--- config.mk ---
export PLATFORM = ihp-sg13g2
export DESIGN_NAME = alu_issue_ctrl
export DESIGN_NICKNAME = d
export VERILOG_FILES = /design/src/rtl/alu_issue_ctrl.sv
export SDC_FILE = /design/constraint.sdc
export NUM_CORES = 1
export LEC_CHECK = 0
export BUFFER_PORTS_ARGS = -buffer_cell sg13g2_buf_2
export CAP_MARGIN = 20
export CORE_AREA = 22 22 85 88
export DETAILED_ROUTE_END_ITERATION = 6
export DIE_AREA = 0 0 107 110
export MAX_ROUTING_LAYER = Metal4
export PLACE_DENSITY = 0.61
export SKIP_LAST_GASP = 1
export SYNTH_ARGS = -nofsm -noshare
export SYNTH_HDL_FRONTEND = slang
export SYNTH_SLANG_ARGS = --single-unit
--- constraint.sdc ---
create_clock -name clk -period 1.41 [get_ports clk]
set_clock_uncertainty 0.15 [all_clocks]
set_input_delay 0 -clock clk [delete_from_list [all_inputs] [get_ports clk]]
set_output_delay 0 -clock clk [all_outputs]
set_load 0.01 [all_outputs]
--- src/rtl/alu_issue_ctrl.sv ---
// Decode-and-issue stage: registers the 4-bit ALU code and holds it for the op's settle time before raising out_valid.
// Optional illegal-op detection is built only when ALU_ILLEGAL_DET_EN is defined; otherwise illegal is tied to 0.
module alu_issue_ctrl #(
    parameter int MULT_CYCLES = 4,
    parameter int DIV_CYCLES  = 16
) (
    input  logic       clk,
    input  logic       rst_n,
    input  logic       in_valid,
    output logic       in_ready,
    input  logic [5:0] opcode,
    input  logic [5:0] funct,
    output logic [3:0] alu_control,
    output logic       out_valid,
    input  logic       out_ready,
    output logic       multicycle,
    output logic       illegal
);
    localparam int MAX_CYCLES = (MULT_CYCLES > DIV_CYCLES) ? MULT_CYCLES : DIV_CYCLES;
    localparam int CNT_W = $clog2(MAX_CYCLES) + 1;
    localparam logic [CNT_W-1:0] CNT_ZERO  = CNT_W'(0);
    localparam logic [CNT_W-1:0] CNT_ONE   = CNT_W'(1);
    localparam logic [CNT_W-1:0] MULT_LOAD = CNT_W'(MULT_CYCLES - 1);
    localparam logic [CNT_W-1:0] DIV_LOAD  = CNT_W'(DIV_CYCLES - 1);
    localparam logic [3:0] CODE_ADD  = 4'b0010;
    localparam logic [3:0] CODE_MULT = 4'b0101;
    localparam logic [3:0] CODE_DIV  = 4'b1011;

    typedef enum logic [1:0] {
        IDLE   = 2'b00,
        SETTLE = 2'b01,
        VALID  = 2'b10
    } state_t;

    function automatic logic [3:0] decode_code(input logic [5:0] op, input logic [5:0] fn);
        logic [3:0] code;
        code = CODE_ADD;
        if (op == 6'h00) begin
            case (fn)
                6'h20, 6'h21: code = 4'b0010;
                6'h22, 6'h23: code = 4'b0110;
                6'h24:        code = 4'b0000;
                6'h25:        code = 4'b0001;
                6'h26:        code = 4'b0100;
                6'h27:        code = 4'b1100;
                6'h2A:        code = 4'b0111;
                6'h00:        code = 4'b1000;
                6'h02:        code = 4'b1001;
                6'h03:        code = 4'b1010;
                6'h18:        code = CODE_MULT;
                6'h1A:        code = CODE_DIV;
                default:      code = CODE_ADD;
            endcase
        end else begin
            case (op)
                6'h08, 6'h09, 6'h23, 6'h2B: code = 4'b0010;
                6'h0C:                      code = 4'b0000;
                6'h0D:                      code = 4'b0001;
                6'h0E:                      code = 4'b0100;
                6'h0A:                      code = 4'b0111;
                6'h04, 6'h05:               code = 4'b0110;
                6'h02, 6'h03:               code = 4'b0010;
                default:                    code = CODE_ADD;
            endcase
        end
        return code;
    endfunction

    state_t           state_r;
    state_t           state_nxt_s;
    logic [CNT_W-1:0] cnt_r;
    logic [CNT_W-1:0] cnt_nxt_s;
    logic [CNT_W-1:0] load_cnt_s;
    logic [3:0]       code_s;
    logic             mc_s;
    logic             in_ready_s;
    logic             accept_s;
    logic [3:0]       alu_control_r;
    logic             out_valid_r;
    logic             multicycle_r;

    // Decode the presented op and pick its settle-counter preload
    always_comb begin
        code_s = decode_code(opcode, funct);
        mc_s   = (code_s == CODE_MULT) || (code_s == CODE_DIV);
        if (code_s == CODE_MULT) begin
            load_cnt_s = MULT_LOAD;
        end else if (code_s == CODE_DIV) begin
            load_cnt_s = DIV_LOAD;
        end else begin
            load_cnt_s = CNT_ZERO;
        end
    end

    // Upstream handshake: ready in IDLE, or in VALID when downstream consumes
    always_comb begin
        in_ready_s = 1'b0;
        if (rst_n) begin
            case (state_r)
                IDLE:    in_ready_s = 1'b1;
                VALID:   in_ready_s = out_ready;
                default: in_ready_s = 1'b0;
            endcase
        end else begin
            in_ready_s = 1'b0;
        end
    end

    assign accept_s = in_valid && in_ready_s;

    // Next-state and settle-counter logic
    always_comb begin
        state_nxt_s = state_r;
        cnt_nxt_s   = cnt_r;
        case (state_r)
            IDLE: begin
                if (accept_s) begin
                    cnt_nxt_s   = load_cnt_s;
                    state_nxt_s = (load_cnt_s != CNT_ZERO) ? SETTLE : VALID;
                end else begin
                    state_nxt_s = IDLE;
                end
            end
            SETTLE: begin
                // Saturating decrement; a zero count here is unreachable but still exits safely
                cnt_nxt_s   = (cnt_r == CNT_ZERO) ? CNT_ZERO : (cnt_r - CNT_ONE);
                state_nxt_s = (cnt_r <= CNT_ONE) ? VALID : SETTLE;
            end
            VALID: begin
                if (accept_s) begin
                    cnt_nxt_s   = load_cnt_s;
                    state_nxt_s = (load_cnt_s != CNT_ZERO) ? SETTLE : VALID;
                end else if (out_ready) begin
                    state_nxt_s = IDLE;
                end else begin
                    state_nxt_s = VALID;
                end
            end
            default: begin
                state_nxt_s = IDLE;
                cnt_nxt_s   = CNT_ZERO;
            end
        endcase
    end

    // State, counter and registered outputs
    always_ff @(posedge clk or negedge rst_n) begin
        if (!rst_n) begin
            state_r       <= IDLE;
            cnt_r         <= CNT_ZERO;
            alu_control_r <= CODE_ADD;
            out_valid_r   <= 1'b0;
            multicycle_r  <= 1'b0;
        end else begin
            state_r     <= state_nxt_s;
            cnt_r       <= cnt_nxt_s;
            out_valid_r <= (state_nxt_s == VALID);
            if (accept_s) begin
                alu_control_r <= code_s;
                multicycle_r  <= mc_s;
            end else begin
                alu_control_r <= alu_control_r;
                multicycle_r  <= multicycle_r;
            end
        end
    end

`ifdef ALU_ILLEGAL_DET_EN
    // True when the op has no entry in the decode table (falls to default add)
    function automatic logic decode_miss(input logic [5:0] op, input logic [5:0] fn);
        logic miss;
        miss = 1'b0;
        if (op == 6'h00) begin
            case (fn)
                6'h20, 6'h21, 6'h22, 6'h23, 6'h24, 6'h25, 6'h26, 6'h27,
                6'h2A, 6'h00, 6'h02, 6'h03, 6'h18, 6'h1A: miss = 1'b0;
                default:                                  miss = 1'b1;
            endcase
        end else begin
            case (op)
                6'h08, 6'h09, 6'h23, 6'h2B, 6'h0C, 6'h0D, 6'h0E, 6'h0A,
                6'h04, 6'h05, 6'h02, 6'h03: miss = 1'b0;
                default:                    miss = 1'b1;
            endcase
        end
        return miss;
    endfunction

    logic illegal_r;

    // Illegal flag travels with the issued code
    always_ff @(posedge clk or negedge rst_n) begin
        if (!rst_n) begin
            illegal_r <= 1'b0;
        end else if (accept_s) begin
            illegal_r <= decode_miss(opcode, funct);
        end else begin
            illegal_r <= illegal_r;
        end
    end

    assign illegal = illegal_r;
`else
    assign illegal = 1'b0;
`endif

    assign in_ready    = in_ready_s;
    assign alu_control = alu_control_r;
    assign out_valid   = out_valid_r;
    assign multicycle  = multicycle_r;

endmodule

==> results.yml, run 1 <==
timing:
  setup-tns-final_ps: 0
  drv_slew: 0
  drv_fanout: 0
  relSlewSlack_pct: 89.8
  rsz0062_at_grt: "no"
  fin_hold_ws_ps: 13.4
  worstMarginPinSlew_ps: 255
  fmax_ghz: 0.762
  setup_viol: 0
  hold_violations: 0
  min_period_over_period_pct: 93.1
  fin_crit_ps: 1310
global_routing:
  grt-ovfl-total: 0
  grt_pass1_vias: 924
  grt_antenna_before_repair: 0
  grt_max_degree: 9
  gr-usage-all-layers_pct: 5.66
  grt_pass1_wl_um: 5390
finish:
  drive_gt1_share_pct: 18.1
  fin_area_sq_um: 1910
  nets: 167
  fillers: 271
  diodes: 0
  area_growth_pct: 19.3
  final_cells: 149
worst_setup_path:
  critPathArrivalTime_ps: 1220
  path_class: "reg -> reg"
  end_kind: "flip-flop"
  crit_chain: "inv_1 > and3_1 > and2_2 > nand3_1 > a221oi_1 > a21o_1"
  startpoint_type: "flip-flop"
  slowest_stage: "dfrbpq_1"
  cpPeakStageDelay_ps: 230
  worstPathMaxFanout: 8
  required_ps: 1310
cts:
  cts_buffers: 3
  cts_num_sinks: 12
  cts_tree: "done"
  insertion_delay_ps: 170
  h-tree-depth: 1
  cts-root-buf: "buf_2"
  clk_pin_slew_worst_paths_ps: 70
  ctsLongestPathBuffers: 2
detailed_routing:
  vias: 935
  viasPerCell: 6.28
  wl_um: 3360
  drt-wirelength-per-cell_um: 22.5
  drtIter0Drc: 46
  remaining_drc_errors: 0
  ant_nets: 0
  first_pass_iters: 4
synthesis:
  ys_ff_latch: 12
  synth_ff_type: "dfrbpq_1"
  yosys_warnings: 1
  synth.most_common_cell: "o21ai_1"
  synth_largest_area_cell: "dfrbpq_1"
  synth_area_per_cell_sq_um: 13.5
  synth.top_cell.area_share_pct: 36.8
  synth.area.top_cells: "dfrbpq_1 37%, o21ai_1 8.5%, a221oi_1 5.4%, nor2_1 4.1%, a21o_1 4.0%"
  yosysSeqAreaShare_pct: 36.8
  syn-num-nets: 134
  yosys-top-cells-count: "15 x o21ai_1, 12 x dfrbpq_1, 9 x nor2_1"
  syn-cell-area_sq_um: 1600
  synthCells: 118
  post_synth_num_cell_types: 26
place:
  dp_cells: 141
  io_buffers: 22
  hpwl_um: 2740
  gp_congestion: 0.628
  placed_area_sq_um: 1800
power_and_ir_drop:
  leakage_nw: 137
  p_total_mw: 0.766
  p_per_area_nw_per_um2: 402
  max-vdd-ir-drop_mv: 1.21
floorplanning:
  row_count: 17
  die_w_um: 107
  coreArea_sq_um: 4040
  start_util_pct: 39.6
  num_tap_cells: 0
  dieHeight_um: 110
  io_pins: 24
  die_area_sq_um: 11800
run:
  maxCapViolCount: 0
min_path:
  hold_class: "in -> reg"
outcome:
  status: "finished, final reports clean"
## sequential cells by signal, summed over array words and instances (netlist names)
| name | flops |
|---|---|
| alu_control | 4 |
| out_valid | 1 |
| multicycle | 1 |
| state_r | 1 |
| cnt_r | 5 |
## layer usage
layer / vias up / global-route usage [%] / wire length, um
Metal4: 0 / 0 / 51
Metal2: 428 / 11.3 / 1920
Metal3: 14 / 5.67 / 1390
Metal5: - / - / 0
Metal1: 493 / - / -
## per-stage QoR
step	utilization [%]	setup WS (ps)
6_report	47.2	97.6
5_1_grt	47.2	8.48
4_1_cts	47.1	39.8
3_5_place_dp	44.5	86.0
3_3_place_gp	44.5	85.0
2_1_floorplan	-	162
## cell usage in the layout (no fill, tap or decap)
cell and n:
nor2b_1 4, nor4_1 2, nor3_1 2, xnor2_1 1, dfrbpq_1 12, buf_2 24, nand4_1 2, dlygate4sd3_1 4
nand3_1 5, o21ai_1 15, nor2_1 9, tielo 1, and3_1 3, inv_1 8, or2_1 5, a21oi_1 6
nand2_2 1, a22oi_1 3, a21o_1 5, a221oi_1 6, and2_2 1, nand2b_1 6, and2_1 4, and4_1 2
nor2_2 1, dlygate4sd2_1 1, nand2_1 7, nand3b_1 4, buf_1 5
## power breakdown
group	internal, mW	switching, mW
clock	0.0427	0.0685
combinational	0.0695	0.0803
sequential	0.490	0.0154
## repair_timing
item	CTS	global route
endpoints found under the setup margin	0	5
hold buffers	5	0
hold endpoints to repair	9	0
gates resized for setup	0	3
setup buffers	0	1
## cell families (layout without fill, tap and decap cells)
family	Yosys count	count (layout)	synth area share, %
other	1	1	0.454
DFF	12	12	36.8
buffers and inverters	11	42	4.65
AOI/OAI and AO/OA	35	35	23.4
and+or+nand+nor	58	58	33.8
xor gates and xnor gates	1	1	0.908
## critical path: cells and delay by family (launching register included)
kind / cells / cell delay (ps)
buffers and inverters: 1 / 110
AO/OA/AOI/OAI: 2 / 290
flip-flops: 1 / 230
AND/OR/NAND/NOR: 3 / 420
## cell type report
class                           instances  area [sq um]  area share [%]
Multi-Input combinational cell         94           934            49.0
Clock buffer                            3          27.2            1.43
Tie cell                                1          7.26           0.381
Sequential cell                        12           588            30.8
Timing Repair Buffer                   31           307            16.1
Inverter                                8          43.5            2.28
## worst paths after layout
path / cells after the start / slack, ps / endpoint / startpoint
min in group asynchronous: 2 / 270 / state_r[0] / rst_n
min reg2reg: 2 / 150 / alu_control[2] / alu_control[2]
max reg2reg: 6 / 100 / multicycle / state_r[0]
min: 5 / 10 / alu_control[0] / opcode[5]
max: 6 / 100 / multicycle / state_r[0]
max in group asynchronous: 3 / 560 / alu_control[3] / rst_n
Note: power is estimated with default switching activity, not from simulation.
==> inputs of run 2 (changes only) <==
--- a/config.mk
+++ b/config.mk
@@ -11,7 +11,7 @@
 export DETAILED_ROUTE_END_ITERATION = 6
 export DIE_AREA = 0 0 107 110
 export MAX_ROUTING_LAYER = Metal4
-export PLACE_DENSITY = 0.61
+export PLACE_DENSITY_LB_ADDON = 0.25
 export SKIP_LAST_GASP = 1
 export SYNTH_ARGS = -nofsm -noshare
 export SYNTH_HDL_FRONTEND = slang
==> run 2 against run 1 <==
Against the previous run: combinational power about the same; sequential cell count unchanged; maximum frequency fell by 2.4%; count of clock-buffer cells in the layout unchanged; utilization increased by 0.40 points; worst hold slack lost 3.6 ps; die area unchanged; largest cell class unchanged.
==> results.yml, run 2 (synthesized netlist as in run 1, its figures left out) <==
timing:
  fin_crit_ps: 1340
  setup-tns-final_ps: 0
  setup_viol: 0
  rsz0062_at_grt: "no"
  fin_hold_ws_ps: 9.78
  worstMarginPinSlew_ps: 268
  relSlewSlack_pct: 89.3
  drv_slew: 0
  fmax_ghz: 0.744
  hold_violations: 0
  drv_fanout: 0
  min_period_over_period_pct: 95.4
outcome:
  status: "finished, final reports clean"
floorplanning:
  dieHeight_um: 110
  row_count: 17
  die_w_um: 107
  die_area_sq_um: 11800
  start_util_pct: 39.6
  num_tap_cells: 0
  io_pins: 24
  coreArea_sq_um: 4040
place:
  gp_congestion: 0.640
  io_buffers: 22
  hpwl_um: 2760
finish:
  layout_commonest_cell: "buf_2"
  fillers: 258
  area_growth_pct: 20.3
  largest_reg_flops: 5
  drive_gt1_share_pct: 18.0
  mostFrequentLayoutCells: "25 x buf_2, 15 x o21ai_1, 12 x dfrbpq_1"
  diodes: 0
  top_register: "cnt_r"
  nets: 168
worst_setup_path:
  worstPathMaxFanout: 6
  required_ps: 1320
  critPathArrivalTime_ps: 1260
  startpoint_type: "input port"
  slowest_stage: "dlygate4sd3_1"
  path_class: "in -> reg"
  crit_chain: "dlygate4sd3_1 > buf_2 > nor2_2 > and4_1 > a221oi_1 > or2_1 > a221oi_1 > and2_1"
  critical_path.top_delay_family: "simple AND/OR/NAND/NOR gates"
  end_kind: "flip-flop"
  crit_path_frequent_cell: "a221oi_1"
  crit_buf_inv: 2
  cpPeakStageDelay_ps: 360
detailed_routing:
  vias: 929
  drt-wirelength-per-cell_um: 22.4
  wl_um: 3360
  viasPerCell: 6.19
  ant_nets: 0
  first_pass_iters: 4
  route.metal3.wl_um: 1380
  metal2_length_um: 1870
  drtIter0Drc: 62
  remaining_drc_errors: 0
  wl_metal4_um: 113
global_routing:
  grt-ovfl-total: 0
  grt_pass1_vias: 935
  grt_pass1_wl_um: 5620
  grt_max_degree: 9
  gr-usage-all-layers_pct: 5.96
  grt_antenna_before_repair: 0
cts:
  ctsLongestPathBuffers: 2
  clk_pin_slew_worst_paths_ps: 70
  cts_num_sinks: 12
  cts_buffers: 3
  insertion_delay_ps: 170
  cts-root-buf: "buf_2"
  cts_tree: "done"
  h-tree-depth: 1
power_and_ir_drop:
  p_per_area_nw_per_um2: 399
  leakage_nw: 139
  p_total_mw: 0.767
  max-vdd-ir-drop_mv: 2.78
run:
  maxCapViolCount: 0
min_path:
  hold_class: "in -> reg"
[run 2: cell types whose count changed in the layout (fill, tap and decap cells not counted), sizes merged]
cell         before  now
dlygate4sd3       4    6
dlygate4sd2       1    0
[run 2: worst paths after layout]
kind,to,slack [ps],depth (start not counted),from
setup / recovery,cnt_r[0],70,8,opcode[5]
hold / removal,alu_control[0],10,5,opcode[4]
setup reg to reg,cnt_r[0],110,6,state_r[0]
hold reg to reg,alu_control[2],150,2,alu_control[2]
max in group asynchronous,cnt_r[4],530,3,rst_n
min in group asynchronous,multicycle,260,2,rst_n
[run 2: worst min-delay path, stage by stage]
cell and delay [ps]:
buf_2 60, nor2_2 60, nand3_1 50, a21oi_1 60, a21o_1 70
[run 2: what timing repair did]
item                                    CTS  global route
endpoints found under the setup margin    0             5
resized for setup                         0             2
hold endpoints to repair                  8             0
hold buffers                              6             0
setup buffers                             0             1
[run 2: through the flow]
stage               util, %  instances  area, sq um  worst slack, ps
finish                 47.6        150         1920             65.2
global route           47.6        150         1920             1.18
CTS                    47.6        150         1920             36.7
floorplan                 -        118         1600              162
detailed placement     44.5        141         1800             81.2
global placement       44.5        141         1800             68.1
[run 2: area by class of cell]
class                           count  area (sq um)  share of cell area [%]
Multi-Input combinational cell     94           931                    48.4
Sequential cell                    12           588                    30.6
Timing Repair Buffer               32           327                    17.0
Inverter                            8          43.5                    2.26
Clock buffer                        3          27.2                    1.42
Tie cell                            1          7.26                   0.377
[run 2: layer usage]
metal   up-vias  track usage (%)  part of all wire, %
Metal5        -                -                    0
Metal2      411             11.8                   56
Metal4        0                0                  3.4
Metal3       25             6.02                   41
Metal1      493                -                    -
[run 2: where the power goes]
part / switching [mW] / internal, mW
logic: 0.0780 / 0.0714
registers: 0.0157 / 0.490
clock network: 0.0694 / 0.0427
total: 0.163 / 0.604
